Note: the PDK is modified. The flow below ran on IHP SG13G2 with a modified .lib file, in which the cells' delays, pin capacitances and power were randomly rescaled. The results are therefore not those of the original IHP SG13G2. The other PDK files (.lef, .gds, wire RC) are unchanged.

File: config.mk
export PLATFORM = ihp-sg13g2
export DESIGN_NAME = ecc_apb_regfile
export DESIGN_NICKNAME = d
export VERILOG_FILES = /design/src/rtl/ecc_apb_pkg.sv /design/src/rtl/ecc_busy_watchdog.sv /design/src/rtl/ecc_apb_regfile.sv
export SDC_FILE = /design/constraint.sdc
export NUM_CORES = 1
export LEC_CHECK = 0
export ABC_AREA = 1
export BUFFER_PORTS_ARGS = -buffer_cell sg13g2_buf_4
export CAP_MARGIN = 20
export CORE_MARGIN = 25
export CORE_UTILIZATION = 55
export DETAILED_ROUTE_END_ITERATION = 10
export GPL_TIMING_DRIVEN = 0
export LIB_FILES = /design/modified/sg13g2_stdcell_typ_1p20V_25C.lib
export PLACE_DENSITY = 0.89
export SYNTH_ARGS = -nofsm -noshare
export SYNTH_HDL_FRONTEND = slang
export SYNTH_SLANG_ARGS = --single-unit
File: constraint.sdc
create_clock -name clk -period 1.55 [get_ports clk]
set_input_delay 0.155 -clock clk [delete_from_list [all_inputs] [get_ports clk]]
set_output_delay 0.155 -clock clk [all_outputs]
set_load 0.05 [all_outputs]
File: src/rtl/ecc_apb_pkg.sv
// Shared definitions for the ECC accelerator APB register bank:
// register byte offsets, STATUS bit positions and the APB FSM encoding.
package ecc_apb_pkg;

  localparam logic [4:0] REG_CTRL           = 5'h00;
  localparam logic [4:0] REG_DATA_IN        = 5'h04;
  localparam logic [4:0] REG_CODEWORD_WIDTH = 5'h08;
  localparam logic [4:0] REG_NOISE          = 5'h0C;
  localparam logic [4:0] REG_DATA_OUT       = 5'h10;
  localparam logic [4:0] REG_NUM_ERR        = 5'h14;
  localparam logic [4:0] REG_STATUS         = 5'h18;

  localparam int STATUS_BUSY    = 0;
  localparam int STATUS_DONE    = 1;
  localparam int STATUS_TIMEOUT = 2;

  // Encoding shared with the ECC controller's own APB state machine.
  typedef enum logic [1:0] {
    IDLE   = 2'b00,
    SETUP  = 2'b01,
    ACCESS = 2'b10
  } apb_state_t;

endpackage

File: src/rtl/ecc_busy_watchdog.sv
// Busy/done/timeout flags for the ECC operation in flight, with a watchdog
// that aborts an operation whose completion strobe never arrives.
module ecc_busy_watchdog
  import ecc_apb_pkg::*;
#(
  parameter int TIMEOUT_CYCLES = 256
) (
  input  logic clk,
  input  logic reset,
  input  logic start,
  input  logic operation_done,
  input  logic status_read_clr,
  output logic o_busy,
  output logic o_done,
  output logic o_timeout
);

  localparam int CW = $clog2(TIMEOUT_CYCLES);
  localparam logic [CW-1:0] LAST_COUNT = CW'(TIMEOUT_CYCLES - 1);

  logic          r_busy;
  logic          r_done;
  logic          r_timeout;
  logic          r_startDly;
  logic [CW-1:0] r_count;
  logic          w_expire;

  assign w_expire  = r_busy && (r_count == LAST_COUNT) && !operation_done && !start;
  assign o_busy    = r_busy;
  assign o_done    = r_done;
  assign o_timeout = r_timeout;

  // A strobe in the cycle right after a start belongs to the previous
  // operation, so busy stays set for the one just launched.
  always_ff @(posedge clk) begin
    if (reset) begin
      r_busy     <= 1'b0;
      r_done     <= 1'b0;
      r_timeout  <= 1'b0;
      r_startDly <= 1'b0;
      r_count    <= '0;
    end else begin
      r_startDly <= start;
      if (start) begin
        r_busy  <= 1'b1;
        r_count <= '0;
      end else if (operation_done) begin
        r_busy  <= r_startDly;
        r_count <= '0;
      end else if (w_expire) begin
        r_busy  <= 1'b0;
        r_count <= '0;
      end else if (r_busy) begin
        r_count <= r_count + 1'b1;
      end
      r_done    <= operation_done | (r_done & ~status_read_clr);
      r_timeout <= w_expire | (r_timeout & ~status_read_clr);
    end
  end

endmodule

File: src/rtl/ecc_apb_regfile.sv
// APB3 slave register bank in front of the ECC controller: configuration
// registers, result capture, start pulse and busy-stall of config writes.
module ecc_apb_regfile
  import ecc_apb_pkg::*;
#(
  parameter int AMBA_WORD       = 32,
  parameter int AMBA_ADDR_WIDTH = 20,
  parameter int DATA_WIDTH      = 32,
  parameter int TIMEOUT_CYCLES  = 256
) (
  input  logic                       clk,
  input  logic                       reset,
  input  logic [AMBA_ADDR_WIDTH-1:0] PADDR,
  input  logic                       PSEL,
  input  logic                       PENABLE,
  input  logic                       PWRITE,
  input  logic [AMBA_WORD-1:0]       PWDATA,
  output logic [AMBA_WORD-1:0]       PRDATA,
  output logic                       PREADY,
  output logic [AMBA_WORD-1:0]       CTRL,
  output logic [AMBA_WORD-1:0]       DATA_IN,
  output logic [AMBA_WORD-1:0]       CODEWORD_WIDTH,
  output logic [AMBA_WORD-1:0]       NOISE,
  output logic                       CTRL_ready,
  input  logic [DATA_WIDTH-1:0]      data_out,
  input  logic [1:0]                 num_of_errors,
  input  logic                       operation_done
);

  apb_state_t            r_state;
  logic [AMBA_WORD-1:0]  r_ctrl;
  logic [AMBA_WORD-1:0]  r_dataIn;
  logic [AMBA_WORD-1:0]  r_cwWidth;
  logic [AMBA_WORD-1:0]  r_noise;
  logic [DATA_WIDTH-1:0] r_dataOut;
  logic [1:0]            r_numErr;
  logic                  r_ctrlReady;

  logic [4:0] w_offset;
  logic       w_cfgAddr;
  logic       w_stall;
  logic       w_xfer;
  logic       w_wrCommit;
  logic       w_ctrlCommit;
  logic       w_statusClr;
  logic       w_busy;
  logic       w_done;
  logic       w_timeout;
  logic       w_unused_addr;

  assign w_offset      = {PADDR[4:2], 2'b00};
  assign w_unused_addr = ^{PADDR[AMBA_ADDR_WIDTH-1:5], PADDR[1:0]};

  // Config writes wait while an operation runs; reads and RO writes never do.
  assign w_cfgAddr    = (w_offset <= REG_NOISE);
  assign w_stall      = PWRITE & w_busy & w_cfgAddr;
  assign PREADY       = (r_state == ACCESS) & ~w_stall;
  assign w_xfer       = PSEL & PENABLE & PREADY;
  assign w_wrCommit   = w_xfer & PWRITE;
  assign w_ctrlCommit = w_wrCommit & (w_offset == REG_CTRL);
  assign w_statusClr  = w_xfer & ~PWRITE & (w_offset == REG_STATUS);

  assign CTRL           = r_ctrl;
  assign DATA_IN        = r_dataIn;
  assign CODEWORD_WIDTH = r_cwWidth;
  assign NOISE          = r_noise;
  assign CTRL_ready     = r_ctrlReady;

  always_ff @(posedge clk) begin
    if (reset) begin
      r_state <= IDLE;
    end else begin
      case (r_state)
        IDLE:    if (PSEL && !PENABLE) r_state <= SETUP;
        SETUP:   r_state <= PSEL ? ACCESS : IDLE;
        ACCESS: begin
          if (!PSEL)       r_state <= IDLE;
          else if (PREADY) r_state <= (PSEL && !PENABLE) ? SETUP : IDLE;
        end
        default: r_state <= IDLE;
      endcase
    end
  end

  always_ff @(posedge clk) begin
    if (reset) begin
      r_ctrl      <= '0;
      r_dataIn    <= '0;
      r_cwWidth   <= '0;
      r_noise     <= '0;
      r_dataOut   <= '0;
      r_numErr    <= '0;
      r_ctrlReady <= 1'b0;
    end else begin
      r_ctrlReady <= w_ctrlCommit;
      if (w_wrCommit) begin
        case (w_offset)
          REG_CTRL:           r_ctrl    <= PWDATA;
          REG_DATA_IN:        r_dataIn  <= PWDATA;
          REG_CODEWORD_WIDTH: r_cwWidth <= PWDATA;
          REG_NOISE:          r_noise   <= PWDATA;
          default: ;
        endcase
      end
      if (operation_done) begin
        r_dataOut <= data_out;
        r_numErr  <= num_of_errors;
      end
    end
  end

  always_comb begin
    PRDATA = '0;
    if (r_state == ACCESS && !PWRITE) begin
      case (w_offset)
        REG_CTRL:           PRDATA = r_ctrl;
        REG_DATA_IN:        PRDATA = r_dataIn;
        REG_CODEWORD_WIDTH: PRDATA = r_cwWidth;
        REG_NOISE:          PRDATA = r_noise;
        REG_DATA_OUT:       PRDATA = AMBA_WORD'(r_dataOut);
        REG_NUM_ERR:        PRDATA = AMBA_WORD'(r_numErr);
        REG_STATUS: begin
          PRDATA[STATUS_BUSY]    = w_busy;
          PRDATA[STATUS_DONE]    = w_done;
          PRDATA[STATUS_TIMEOUT] = w_timeout;
        end
        default:            PRDATA = '0;
      endcase
    end
  end

  ecc_busy_watchdog #(
    .TIMEOUT_CYCLES(TIMEOUT_CYCLES)
  ) u_watchdog (
    .clk             (clk),
    .reset           (reset),
    .start           (w_ctrlCommit),
    .operation_done  (operation_done),
    .status_read_clr (w_statusClr),
    .o_busy          (w_busy),
    .o_done          (w_done),
    .o_timeout       (w_timeout)
  );

endmodule

File: ihp-sg13g2_excerpts/config.mk
# Some lines of ihp-sg13g2/config.mk
# The design's config.mk overrides what is set with ?=.
export DONT_USE_CELLS += \
sg13g2_lgcp_1 \
sg13g2_sighold \
sg13g2_slgcp_1 \
sg13g2_dfrbp_2
export IO_PLACER_V ?= Metal2
export IO_PLACER_H ?= Metal3
export CORE_MARGIN ?= 17.5
export PLACE_DENSITY ?= 0.65
export MIN_ROUTING_LAYER    ?= Metal2
export MAX_ROUTING_LAYER    ?= Metal5
File: ihp-sg13g2_excerpts/tech.lef
# Some lines of ihp-sg13g2/lef/sg13g2_tech.lef
LAYER Metal1
  TYPE ROUTING ;
  DIRECTION HORIZONTAL ;
  PITCH 0.42 ;
  WIDTH 0.16 ;
END Metal1
LAYER Metal2
  TYPE ROUTING ;
  DIRECTION VERTICAL ;
  PITCH 0.48 ;
  WIDTH 0.20 ;
END Metal2
LAYER Metal3
  TYPE ROUTING ;
  DIRECTION HORIZONTAL ;
  PITCH 0.42 ;
  WIDTH 0.20 ;
END Metal3
LAYER Metal4
  TYPE ROUTING ;
  DIRECTION VERTICAL ;
  PITCH 0.48 ;
  WIDTH 0.20 ;
END Metal4
LAYER Metal5
  TYPE ROUTING ;
  DIRECTION HORIZONTAL ;
  PITCH 0.42 ;
  WIDTH 0.20 ;
END Metal5
# Some lines of ihp-sg13g2/lef/sg13g2_stdcell.lef
SITE CoreSite
  CLASS CORE ;
  SIZE 0.48 BY 3.78 ;
END CoreSite
File: ihp-sg13g2_excerpts/setRC.tcl
# Some lines of ihp-sg13g2/setRC.tcl
# kohm/um and pF/um, for estimates until the routed wires are extracted.
set_layer_rc -layer Metal2 -resistance 2.53519E-03 -capacitance 1.69121E-04
set_layer_rc -layer Metal3 -resistance 1.54329E-03 -capacitance 1.82832E-04
set_layer_rc -layer Metal4 -resistance 6.31424E-04 -capacitance 1.66454E-04
set_layer_rc -layer Metal5 -resistance 6.84051E-04 -capacitance 8.57431E-05
set_wire_rc -signal -resistance 2.07259E-03 -capacitance 1.73072E-04
set_wire_rc -clock -resistance 2.48603E-03 -capacitance 1.44812E-04
File: ihp-sg13g2_excerpts/modified/cells.lib
/* modified .lib (not the original values) */
/* Excerpt of the modified library that the flow read. It holds, for a selection of cell families,
   the type with the most total area after synthesis (run 1). It also covers part of the worst setup
   path after layout (run 1). Some of that path's arcs have their delay table, with only the index
   points near the path's slews and loads. The other tables are samples, cut to their first index
   points. Other cells, attributes and tables are omitted. */
/* /design/modified/sg13g2_stdcell_typ_1p20V_25C.lib (modified) */
library (sg13g2_stdcell_typ_1p20V_25C) {
  delay_model : table_lookup;
  capacitive_load_unit (1,pf);
  leakage_power_unit : "1pW";
  time_unit : "1ns";
  voltage_unit : "1V";
  nom_voltage : 1.2;
  power_lut_template (POWER_7x7ds1) {
    variable_1 : input_transition_time;
    variable_2 : total_output_net_capacitance;
  }
  lu_table_template (TIMING_DELAY_7x7ds1) {
    variable_1 : input_net_transition;
    variable_2 : total_output_net_capacitance;
  }
  power_lut_template (passive_POWER_7x1ds1) {
    variable_1 : input_transition_time;
  }
  cell (sg13g2_and3_1) {
    area : 12.7008;
    cell_leakage_power : 165.728;
    pin (X) {
      direction : "output";
      function : "(A*B*C)";
      timing () {
        related_pin : "A";
        timing_sense : positive_unate;
        timing_type : combinational;
        cell_rise (TIMING_DELAY_7x7ds1) {
          index_1 ("0.0186, 0.0966, 0.174");
          index_2 ("0.001, 0.0234, 0.039");
          values ( \
            "0.0737183, 0.135717, 0.171766", \
            "0.099794, 0.162211, 0.198497", \
            "0.118776, 0.182452, 0.218755" \
          );
        }
      }
    }
    pin (A) {
      direction : "input";
      capacitance : 0.00228215;
    }
    pin (B) {
      direction : "input";
      capacitance : 0.00226297;
    }
    pin (C) {
      direction : "input";
      capacitance : 0.00227023;
    }
  }
  cell (sg13g2_buf_4) {
    area : 14.5152;
    cell_leakage_power : 286.751;
    pin (X) {
      direction : "output";
      function : "A";
    }
    pin (A) {
      direction : "input";
      capacitance : 0.00381321;
    }
  }
  cell (sg13g2_buf_8) {
    area : 23.5872;
    pin (X) {
      direction : "output";
      function : "A";
      timing () {
        related_pin : "A";
        timing_sense : positive_unate;
        timing_type : combinational;
        cell_fall (TIMING_DELAY_7x7ds1) {
          index_1 ("0.0186, 0.0966, 0.174, 0.3294");
          index_2 ("0.001, 0.1872");
          values ( \
            "0.0605192, 0.123441", \
            "0.0961901, 0.160273", \
            "0.11994, 0.1861", \
            "0.154247, 0.2251" \
          );
        }
      }
    }
    pin (A) {
      direction : "input";
      capacitance : 0.00882275;
    }
  }
  cell (sg13g2_dfrbpq_1) {
    area : 48.9888;
    cell_leakage_power : 393.097;
    pin (Q) {
      direction : "output";
      function : "IQ";
      timing () {
        related_pin : "CLK";
        timing_sense : non_unate;
        timing_type : rising_edge;
        cell_fall (TIMING_DELAY_7x7ds1) {
          index_1 ("0.0186, 0.0966, 0.174");
          index_2 ("0.001, 0.0234");
          values ( \
            "0.163542, 0.221665", \
            "0.203408, 0.261664", \
            "0.230208, 0.288433" \
          );
        }
      }
    }
    pin (CLK) {
      direction : "input";
      capacitance : 0.00249271;
      internal_power () {
        rise_power (passive_POWER_7x1ds1) {
          index_1 ("0.0186, 0.0966");
          values ( \
            "0.0129248, 0.0124728" \
          );
        }
      }
    }
    pin (D) {
      direction : "input";
      capacitance : 0.00127766;
    }
    pin (RESET_B) {
      direction : "input";
      capacitance : 0.00457799;
    }
    ff (IQ,IQN) {
      clear : "RESET_B'";
      clocked_on : "CLK";
      next_state : "D";
    }
  }
  cell (sg13g2_inv_1) {
    area : 5.4432;
    cell_leakage_power : 77.4939;
    pin (Y) {
      direction : "output";
      function : "!(A)";
      timing () {
        related_pin : "A";
        timing_sense : negative_unate;
        timing_type : combinational;
        cell_fall (TIMING_DELAY_7x7ds1) {
          index_1 ("0.0186, 0.0966, 0.174");
          index_2 ("0.001, 0.0234");
          values ( \
            "0.019685, 0.0714267", \
            "0.0392874, 0.116671", \
            "0.0499027, 0.150376" \
          );
        }
      }
    }
    pin (A) {
      direction : "input";
      capacitance : 0.00341227;
    }
  }
  cell (sg13g2_nand2_1) {
    area : 7.2576;
    cell_leakage_power : 44.6851;
    pin (Y) {
      direction : "output";
      function : "!(A*B)";
      internal_power () {
        related_pin : "B";
        rise_power (POWER_7x7ds1) {
          index_1 ("0.0186, 0.0966");
          index_2 ("0.001, 0.0234, 0.039");
          values ( \
            "0.00214833, 0.00231082, 0.00228364", \
            "0.00198032, 0.00216089, 0.00216662" \
          );
        }
      }
    }
    pin (A) {
      direction : "input";
      capacitance : 0.00337654;
    }
    pin (B) {
      direction : "input";
      capacitance : 0.0034844;
    }
  }
  cell (sg13g2_nand2b_1) {
    area : 9.072;
    pin (Y) {
      direction : "output";
      function : "!(!A_N*B)";
      timing () {
        related_pin : "B";
        timing_sense : negative_unate;
        timing_type : combinational;
        cell_rise (TIMING_DELAY_7x7ds1) {
          index_1 ("0.0966, 0.174");
          index_2 ("0.001, 0.0234");
          values ( \
            "0.0355907, 0.091003", \
            "0.0449978, 0.114566" \
          );
        }
      }
    }
    pin (A_N) {
      direction : "input";
      capacitance : 0.00262335;
    }
    pin (B) {
      direction : "input";
      capacitance : 0.00353968;
    }
  }
  cell (sg13g2_nor2_1) {
    area : 7.2576;
    cell_leakage_power : 48.9249;
    pin (Y) {
      direction : "output";
      function : "!(A+B)";
      internal_power () {
        related_pin : "B";
        rise_power (POWER_7x7ds1) {
          index_1 ("0.0186, 0.0966, 0.174");
          index_2 ("0.001, 0.0234, 0.039");
          values ( \
            "0.0029629, 0.00351708, 0.00352041", \
            "0.00285225, 0.00318111, 0.00322822", \
            "0.00305664, 0.00315177, 0.00317702" \
          );
        }
      }
    }
    pin (A) {
      direction : "input";
      capacitance : 0.00270621;
    }
    pin (B) {
      direction : "input";
      capacitance : 0.00259796;
    }
  }
  cell (sg13g2_nor2_2) {
    area : 10.8864;
    pin (Y) {
      direction : "output";
      function : "!(A+B)";
      timing () {
        related_pin : "B";
        timing_sense : negative_unate;
        timing_type : combinational;
        cell_rise (TIMING_DELAY_7x7ds1) {
          index_1 ("0.0186, 0.0966");
          index_2 ("0.0234, 0.039");
          values ( \
            "0.0963377, 0.140626", \
            "0.129245, 0.174527" \
          );
        }
      }
    }
    pin (A) {
      direction : "input";
      capacitance : 0.00516495;
    }
    pin (B) {
      direction : "input";
      capacitance : 0.00498784;
    }
  }
  cell (sg13g2_o21ai_1) {
    area : 9.072;
    cell_leakage_power : 69.652;
    pin (Y) {
      direction : "output";
      function : "!((A1+A2)*B1)";
      timing () {
        related_pin : "A1";
        timing_sense : negative_unate;
        timing_type : combinational;
        cell_rise (TIMING_DELAY_7x7ds1) {
          index_1 ("0.0186, 0.0966");
          index_2 ("0.001, 0.0234");
          values ( \
            "0.0688467, 0.230336", \
            "0.0982087, 0.263713" \
          );
        }
      }
    }
    pin (A1) {
      direction : "input";
      capacitance : 0.00337155;
    }
    pin (A2) {
      direction : "input";
      capacitance : 0.0033406;
    }
    pin (B1) {
      direction : "input";
      capacitance : 0.00320963;
    }
  }
  cell (sg13g2_or3_1) {
    area : 12.7008;
    cell_leakage_power : 142.65;
    pin (X) {
      direction : "output";
      function : "(A+B+C)";
      timing () {
        related_pin : "A";
        timing_sense : positive_unate;
        timing_type : combinational;
        cell_rise (TIMING_DELAY_7x7ds1) {
          index_1 ("0.0186, 0.0966, 0.174");
          index_2 ("0.001, 0.0234");
          values ( \
            "0.0438984, 0.089894", \
            "0.0717006, 0.117964", \
            "0.0906025, 0.137609" \
          );
        }
      }
    }
    pin (A) {
      direction : "input";
      capacitance : 0.00282771;
    }
    pin (B) {
      direction : "input";
      capacitance : 0.00275512;
    }
    pin (C) {
      direction : "input";
      capacitance : 0.00261936;
    }
  }
  cell (sg13g2_tiehi) {
    area : 7.2576;
    cell_leakage_power : 53.4208;
    pin (L_HI) {
      direction : "output";
      function : "1";
    }
  }
  cell (sg13g2_xnor2_1) {
    area : 14.5152;
    cell_leakage_power : 120.756;
    pin (Y) {
      direction : "output";
      function : "!(A^B)";
      timing () {
        related_pin : "A";
        timing_sense : non_unate;
        timing_type : combinational;
        cell_rise (TIMING_DELAY_7x7ds1) {
          index_1 ("0.0186, 0.0966, 0.174");
          index_2 ("0.001, 0.0234, 0.039");
          values ( \
            "0.0331816, 0.113713, 0.168572", \
            "0.0499821, 0.133336, 0.188416", \
            "0.0604188, 0.150284, 0.20584" \
          );
        }
      }
    }
    pin (A) {
      direction : "input";
      capacitance : 0.0053407;
    }
    pin (B) {
      direction : "input";
      capacitance : 0.00483389;
    }
  }
}
(results with the modified .lib)
# The excerpt's cells in the synthesized netlist (run 1)
[synth_cells_by_type]
columns = ["lib_cell", "n", "total_area_um2"]
rows = [
  ["dfrbpq_1", 176, 8622.0],
  ["nor2_1", 246, 1785.4],
  ["nand2_1", 178, 1291.9],
  ["nand2b_1", 115, 1043.3],
  ["inv_1", 178, 968.9],
  ["o21ai_1", 31, 281.2],
  ["buf_4", 18, 261.3],
  ["nor2_2", 22, 239.5],
  ["buf_8", 9, 212.3],
  ["xnor2_1", 5, 72.6],
  ["and3_1", 1, 12.7],
  ["or3_1", 1, 12.7],
  ["tiehi", 1, 7.3],
  ["types not in the excerpt (11)", 275, 2719.8],
  ["all cells", 1256, 17530.7],
]

# Slew, load and delay along the final worst setup path (run 1)
# Extracted parasitics: loads include the wires, and delays are computed at the effective capacitance, not at the whole load.
[layout_launch]
kind = "register to register"
launch_clk_at_ns = 0.3560
[layout_path_arcs]
columns = ["lib_cell", "arc", "edge_in_out", "input_wire_delay_ns", "input_transition_ns", "load_cap_pF", "cell_delay_ns", "out_arrival_ns"]
rows = [
  ["dfrbpq_1", "CLK -> Q", "rise -> fall", 0.0000, 0.0256, 0.0167, 0.2078, 0.5638],
  ["inv_1", "A -> Y", "fall -> rise", 0.0002, 0.0626, 0.0131, 0.0723, 0.6363],
  ["nand3_1", "A -> Y", "rise -> fall", 0.0001, 0.0659, 0.0109, 0.0832, 0.7195],
  ["nor2_2", "B -> Y", "fall -> rise", 0.0001, 0.0776, 0.0311, 0.1429, 0.8626],
  ["nand3_1", "A -> Y", "rise -> fall", 0.0010, 0.1407, 0.0094, 0.0941, 0.9578],
  ["buf_8", "A -> X", "fall -> fall", 0.0001, 0.0777, 0.0185, 0.0935, 1.0514],
  ["buf_2", "A -> X", "fall -> fall", 0.0003, 0.0233, 0.0723, 0.1451, 1.1968],
  ["buf_8", "A -> X", "fall -> fall", 0.0038, 0.1140, 0.0291, 0.1111, 1.3116],
  ["buf_2", "A -> X", "fall -> fall", 0.0010, 0.0280, 0.0655, 0.1407, 1.4533],
  ["nand2b_1", "B -> Y", "fall -> rise", 0.0031, 0.1042, 0.0070, 0.0516, 1.5080],
  ["inv_1", "A -> Y", "rise -> fall", 0.0001, 0.0384, 0.0153, 0.0617, 1.5698],
  ["nor3_1", "C -> Y", "fall -> rise", 0.0004, 0.0551, 0.0089, 0.1342, 1.7043],
]
[layout_capture]
arrival_time_ns = 1.7045
required_ns = 1.7454
slack_ns = 0.0409

(results with the modified .lib)
==> flow_summary.ini, run 1 <==
[status]
outcome = finished, violations left
violations = fanout limit

[floorplan]
die-height_microns = 228.5
tapCellCount = 0
die_width_microns = 228.5
dieArea_sq_um = 52230
coreArea_sq_um = 30960
core.rowCount = 46
initial_core_util_pct = 56.62
boundaryPins = 254

[setup_path]
startpoint_type = flop
worst-endpoint-arrival_ps = 1700
crit_fanout = 8
cp-startpoint = r_state[0]$_SDFFE_PP0P_
end_kind = flop
r2r-start = r_state[0]$_SDFFE_PP0P_
critical_path_class = reg2reg
cp.required_ps = 1750

[grt]
grt_pass1_vias = 10401
grt_pass1_wl_microns = 84030
grt_use_total_pct = 14.80
antenna_found_initial = 0
overflow = 0
grt_max_degree = 17

[clock_tree]
clk_latency_ps = 360
clkTransAtPathRegs_ps = 30
root_buffer = buf_8
clockBufferDepth = 3
cts.sink_count = 176
cts_buffers = 49
htreeDepth = 5
cts_tree = done

[layout]
fin_cells = 1875
layout.nets = 1953
antennaDiodeCount = 0
drive_above_1_share_pct = 24.64
area_growth_pct = 48.20
stdcell_area_sq_um = 25980
final_core_util_pct = 83.90

[logic_synthesis]
synth.most_common_cell = nor2_1
synth_top_cells_by_count = 246 x nor2_1, 178 x inv_1, 178 x nand2_1
syn_inst = 1256
ys.flop_type = dfrbpq_1
synth_seq_area_share_pct = 49.18
synth.avg_cell_area_sq_um = 13.96
synth_area_sq_um = 17530
ys_warn_count = 1
synth.area.top_cells = dfrbpq_1 49%, nor2_1 10%, nand2_1 7.4%
ys_types = 24
ys_ff_latch = 176
netlist.area_leader.share_pct = 49.18
synth_top_area_cell = dfrbpq_1

[worst_hold_path]
min_from = data_out[23]
hold_path.class = in2reg

[sta]
slew_headroom_pct = 84.37
worst_pin_slew_ps = 392.0
skew_ps = 4.916
report.final.slew_viol_count = 0
whs_ps = 46.98
fin_crit_sh_pct = 97.36
fmax_mhz = 662.7
setup_viol = 0
drv_fanout = 1
final_hold_viol_count = 0
rsz0062_at_grt = true
finalCriticalPeriod_ps = 1509

[drt]
via_per_inst = 5.780
dr.pass1.iters = 5
drt_iter0_drc = 859
vias = 10838
wl_per_cell_microns = 31.74
postRouteAntennaNets = 0
drc = 0
drt_wl_total_microns = 59520

[placed_design]
post_dp_cell_area_sq_um = 22680
portBuffers = 232
gp_congestion = 0.5563
hpwl_microns = 43380
dpl.cell_count = 1734

[power_and_ir_drop]
power_leakage_nw = 476.5
power_mw = 14.67
p_per_area_nw_per_um2 = 564.6
vdd_drop_max_uv = 18300

[flow_run]
cap_viol_max_count = 0
==> worst max-delay path: stages, from the launching register on <==
cell and delay (ps):
dfrbpq_1 210, inv_1 70, nand3_1 80, nor2_2 140
nand3_1 90, buf_8 90, buf_2 150, buf_8 110
buf_2 140, nand2b_1 50, inv_1 60, nor3_1 130
==> flip-flops by register name, indices dropped and copies added, names as in the netlist <==
signal / flops
u_watchdog.o_busy: 1
r_dataOut: 32
CODEWORD_WIDTH: 32
u_watchdog.o_timeout: 1
DATA_IN: 32
NOISE: 32
CTRL: 32
r_numErr: 2
r_state: 2
u_watchdog.o_done: 1
CTRL_ready: 1
u_watchdog.r_count: 8
==> cell type report <==
cell class / count / area (sq um)
Timing Repair Buffer: 379 / 5398
Fill cell: 1061 / 4984
Multi-Input combinational cell: 820 / 7083
Clock buffer: 65 / 1649
Tie cell: 176 / 1277
Inverter: 182 / 1016
Sequential cell: 176 / 8624
Buffer: 77 / 932.6
==> power by group <==
part           switching, mW  total (mW)  internal (mW)
registers             0.0250        7.30           7.28
logic                  0.347       0.750          0.403
clock network           1.54        6.62           5.08
total                   1.91        14.7           12.8
==> final timing paths <==
check                           depth (start not counted)  slack [ps]                          to
worst max register to register                         11          40      NOISE[19]$_SDFFE_PP0P_
worst max-delay path                                   11          40      NOISE[19]$_SDFFE_PP0P_
worst min-delay path                                    3          50  r_dataOut[23]$_SDFFE_PP0P_
worst min register to register                          2         320  r_dataOut[16]$_SDFFE_PP0P_
==> metal layers <==
layer / wire, microns / track usage [%]
Metal3: 23810 / 21.09
Metal4: 6833 / 2.426
Metal5: 56 / 0
Metal2: 28830 / 37.79
==> cells in the final DEF (no fill, tap or decap) <==
cell type / instances
nor2_2: 41
nand4_1: 5
inv_4: 4
o21ai_1: 31
nand2_2: 2
tiehi: 176
nand2_1: 177
and3_1: 1
nor2_1: 227
nand3b_1: 1
dfrbpq_2: 1
dlygate4sd3_1: 69
nor2b_1: 2
buf_8: 64
buf_1: 74
xnor2_1: 5
xor2_1: 1
nand3_1: 43
inv_2: 2
dfrbpq_1: 175
nand2b_1: 115
nor3_1: 134
nor3_2: 34
buf_16: 19
buf_4: 233
inv_1: 176
buf_2: 62
or3_1: 1
==> logic make-up (layout without fill, tap and decap cells) <==
kind of cell    count (synthesis)  count (layout)  share of synthesized area [%]
compound gates                 31              31                          1.604
xor+xnor                        6               6                         0.4968
buf+inv                       259             703                          10.78
flops                         176             176                          49.18
other cells                     1             176                        0.04140
simple gates                  783             783                          37.89
==> through the flow <==
step                setup TNS (ps)  worst slack [ps]
finish                           0             40.92
global route                -152.7            -33.71
CTS                              0             1.030
detailed placement          -14800            -301.6
global placement                 0             185.3
floorplan                        0             422.4
==> repair_timing <==
action,CTS,global route
pin swaps,5,7
setup buffers,2,4
endpoints found under the setup margin,43,106
resized for setup,39,48
endpoints found under the hold margin,151,0
hold buffers,69,0
(Power assumes the default switching activity.)
==> inputs of run 2 (changes only) <==
- clock period: 1.55 -> 1.4 ns (I/O delays scaled with it)
(results with the modified .lib)
==> run 2 against run 1 <==
Against the previous run:
- the run ends with fanout limit, setup timing unresolved
- via count increased by 3.2%
- first-iteration DRC count rose by 26%
- clock power rose by 11%
- clock skew is 1.3 ps higher
- design area grew 2.0%
- clock-buffer cell count is the same
- register-to-register slack about the same
- non-clock buffer count grew 9
- worst hold slack barely moved
- critical path type is now reg2out
- power is 11% higher
- setup slack worse by 110 ps
==> flow_summary.ini, run 2 (synthesis results as in run 1) <==
[setup_path]
startpoint_type = flop
critical_path_class = reg2out
cp.required_ps = 1260
end_kind = output pin
crit_fanout = 8
worst-endpoint-arrival_ps = 1330

[grt]
metal2_usage_pct = 39.16
busiest_layer = Metal2
use_metal4_pct = 3.559
antenna_found_initial = 0
grt_pass1_wl_microns = 87830
overflow = 0
grt_max_degree = 17
grt_pass1_vias = 10657
grt_use_total_pct = 15.49
metal3_usage_pct = 21.57

[clock_tree]
cts_tree = done
clkTransAtPathRegs_ps = 30
cts_buffers = 49
clockBufferDepth = 3
root_buffer = buf_8
cts.sink_count = 176
clk_latency_ps = 360
htreeDepth = 5

[sta]
final_hold_viol_count = 0
skew_ps = 6.240
whs_ps = 47.08
slew_headroom_pct = 87.58
fin_crit_sh_pct = 104.9
fmax_mhz = 681.2
setup_tns_ps = -651.8
worst_pin_slew_ps = 311.4
setup_viol = 16
report.final.slew_viol_count = 0
finalWorstSetupSlack_ps = -68.03
finalCriticalPeriod_ps = 1468
rsz0062_at_grt = true
drv_fanout = 1

[placed_design]
gp_congestion = 0.5563
hpwl_microns = 43380
place_ws_ps = -436.6
post_dp_cell_area_sq_um = 22680
dpl.cell_count = 1734
portBuffers = 232

[power_and_ir_drop]
power_mw = 16.29
p_per_area_nw_per_um2 = 614.5
vdd_drop_max_uv = 17590
power_leakage_nw = 462.1

[floorplan]
coreArea_sq_um = 30960
die_width_microns = 228.5
core.rowCount = 46
dieArea_sq_um = 52230
initial_core_util_pct = 56.62
die-height_microns = 228.5
boundaryPins = 254
tapCellCount = 0

[layout]
area_growth_pct = 51.23
mostFrequentLayoutCell = buf_4
final_core_util_pct = 85.62
antennaDiodeCount = 0
fin_cells = 1884
layout.nets = 1962
stdcell_area_sq_um = 26510
drive_above_1_share_pct = 26.22
final_cell_mix = 241 x buf_4, 216 x nor2_1, 177 x nand2_1

[drt]
wl_per_cell_microns = 33.44
drt_iter0_drc = 1081
drc = 0
dr.pass1.iters = 5
drt_wl_total_microns = 63000
vias = 11190
postRouteAntennaNets = 0
via_per_inst = 5.939

[flow_run]
cap_viol_max_count = 0

[status]
outcome = finished, violations left
violations = fanout limit, setup timing

[worst_hold_path]
hold_path.class = in2reg
run 2: cell types whose count changed in the layout (fill, tap and decap cells not counted), moves of 8 or more:
cell	delta
buf_8	+17
nor2_1	-11
nor2_2	+11
buf_2	-10
buf_1	-9
buf_4	+8
run 2: area by class of cell:
class | count | area, sq um
clock buffer | 65 | 1649
multi-input combinational | 820 | 7145
timing repair buffer | 389 | 5837
inverter | 182 | 1016
sequential | 176 | 8626
buffer | 76 | 961.6
fill | 998 | 4453
tie | 176 | 1277
run 2: worst paths after layout:
path / from / endpoint / slack, ps / depth (start not counted)
min reg2reg: r_dataOut[19]$_SDFFE_PP0P_ / r_dataOut[19]$_SDFFE_PP0P_ / 310 / 2
max: r_state[0]$_SDFFE_PP0P_ / PRDATA[24] / -70 / 8
min: reset / u_watchdog.o_busy$_SDFFE_PP0P_ / 50 / 4
max reg2reg: r_state[1]$_SDFFE_PP0P_ / CODEWORD_WIDTH[9]$_SDFFE_PP0P_ / 40 / 12
run 2: layer usage:
layer / share of wire, % / routed length (microns)
Metal2: 48 / 30060
Metal4: 13 / 8414
Metal5: 0.20 / 125
Metal3: 39 / 24400
run 2: critical path: stages (launching register included):
cell and delay, ps:
dfrbpq_2 200, nor3_2 180, inv_2 90, buf_8 90, buf_16 70, buf_16 70
buf_16 70, nor2_2 90, buf_8 110
run 2: timing repair:
item | 4_1_cts | 5_1_grt
endpoints found under the hold margin | 160 | 0
gates resized for setup | 107 | 59
pin swaps | 22 | 13
setup endpoints to repair | 110 | 132
hold buffers | 70 | 0
setup buffers | 7 | 9
run 2: power by group:
group          switching (mW)  internal, mW  total, mW
Combinational           0.399         0.457      0.856
Clock                    1.72          5.63       7.35
Sequential             0.0297          8.06       8.09
Total                    2.15          14.1       16.3
==> inputs of run 3 (changes only) <==
- CORE_UTILIZATION: 55 -> 45
- PLACE_DENSITY: 0.89 -> 0.75
(results with the modified .lib)
==> run 3 against run 2 <==
Against the previous run:
- the run still ends with fanout limit, setup timing unresolved
- sequential share of layout area decreased by 0.36 points
- final cell count rose by 0.90%
- core utilization down 15 points
- critical endpoint is now PRDATA[28]
- highest routed layer unchanged
==> flow_summary.ini, run 3 (synthesis results as in run 1) <==
[status]
outcome = finished, violations left
violations = fanout limit, setup timing

[drt]
wl_per_cell_microns = 30.51
drt_iter0_drc = 723
via_per_inst = 5.382
drc = 0
drt_wl_total_microns = 58000
postRouteAntennaNets = 0
dr.pass1.iters = 5
vias = 10232

[grt]
grt_pass1_vias = 9922
antenna_found_initial = 0
grt_pass1_wl_microns = 81330
grt_max_degree = 17
overflow = 0
grt_use_total_pct = 12.14

[layout]
fill_cells = 1825
regArea_sq_um = 8624
fin_cells = 1901
layout.nets = 1979
final_cell_mix = 236 x buf_4, 211 x nor2_1, 177 x nand2_1
area_growth_pct = 52.89
multi_input_area_sq_um = 7163
antennaDiodeCount = 0
stdcell_area_sq_um = 26800
mostFrequentLayoutCell = buf_4
drive_above_1_share_pct = 26.41

[setup_path]
reg2reg_slack_ps = -40
cp.required_ps = 1260
r2r-end = r_state[1]$_SDFFE_PP0P_
r2r-start = r_state[1]$_SDFFE_PP0P_
end_kind = output pin
critical_path_class = reg2out
rr_worst_depth = 18
worst-endpoint-arrival_ps = 1320
crit_fanout = 8
startpoint_type = flop

[power_and_ir_drop]
power_leakage_nw = 791.1
vdd_drop_max_uv = 17890
power_mw = 16.26
p_per_area_nw_per_um2 = 606.8

[worst_hold_path]
hold_end = u_watchdog.o_busy$_SDFFE_PP0P_
hold_depth = 4
min_from = reset
hold_path.class = in2reg

[sta]
whs_ps = 57.90
fmax_mhz = 685.1
report.final.slew_viol_count = 0
setup_viol = 12
finalCriticalPeriod_ps = 1460
slew_headroom_pct = 87.69
drv_fanout = 1
skew_ps = 7.293
worst_pin_slew_ps = 308.6
fin_crit_sh_pct = 104.3
finalWorstSetupSlack_ps = -59.56
final_hold_viol_count = 0
rsz0062_at_grt = true

[placed_design]
portBuffers = 232
gp_congestion = 0.5532
hpwl_microns = 44740
place_ws_ps = -478.6
post_dp_cell_area_sq_um = 22690
dpl.cell_count = 1735

[floorplan]
dieArea_sq_um = 61190
coreArea_sq_um = 37940
die_width_microns = 247.4
die-height_microns = 247.4
core.rowCount = 51
initial_core_util_pct = 46.21
tapCellCount = 0
boundaryPins = 254

[clock_tree]
clk_latency_ps = 360
htreeDepth = 5
clockBufferDepth = 3
cts_buffers = 49
cts.sink_count = 176
cts_tree = done
clkTransAtPathRegs_ps = 30
root_buffer = buf_8

[flow_run]
cap_viol_max_count = 0
-- run 3: repair_timing --
action	in CTS	in global routing
hold endpoints to repair	162	0
hold buffers	70	0
gates resized for setup	101	79
setup buffers	23	10
pin swaps	16	23
endpoints found under the setup margin	126	133
-- run 3: area by class of cell --
cell class | count | area share [%]
clock buffer | 65 | 6.154
tie | 176 | 4.766
inverter | 182 | 3.804
buffer | 77 | 3.784
multi-input combinational | 820 | 26.73
sequential | 176 | 32.18
timing repair buffer | 405 | 22.59
-- run 3: worst max-delay path by stage --
stage	startpoint	endpoint	slack, ps	depth (start not counted)
6_report	r_state[1]$_SDFFE_PP0P_	PRDATA[28]	-60	9
5_1_grt	r_state[1]$_SDFFE_PP0P_	r_state[1]$_SDFFE_PP0P_	-160	18
2_1_floorplan	r_state[1]$_SDFFE_PP0P_	PRDATA[21]	290	6
3_5_place_dp	PADDR[3]	CTRL[10]$_SDFFE_PP0P_	-480	13
3_3_place_gp	r_state[1]$_SDFFE_PP0P_	PRDATA[22]	-30	7
4_1_cts	r_state[1]$_SDFFE_PP0P_	PRDATA[24]	-60	9
-- run 3: power breakdown --
group | switching [mW] | total [mW] | internal (mW)
Sequential | 0.0253 | 8.08 | 8.06
Clock | 1.71 | 7.34 | 5.63
Combinational | 0.375 | 0.839 | 0.464
-- run 3: critical path, stage by stage, from the launching register on --
cell and delay (ps):
dfrbpq_2 220, inv_4 40, nor3_2 140, inv_2 80
buf_8 90, buf_16 70, buf_16 70, buf_16 70
nor2_2 70, buf_8 100
-- run 3: per-layer routing --
layer	global-route usage [%]	vias to the layer above	wire (microns)
Metal2	30.66	4762	29720
Metal1	-	5077	-
Metal5	0	-	9
Metal3	18.41	391	24560
Metal4	0.8434	2	3704
-- run 3: metrics by stage --
stage	util (%)	setup TNS, ps
2_1_floorplan	-	0
3_3_place_gp	58.43	-29.41
3_5_place_dp	59.81	-31960
4_1_cts	69.08	-705.6
5_1_grt	70.65	-3874
6_report	70.65	-471.1
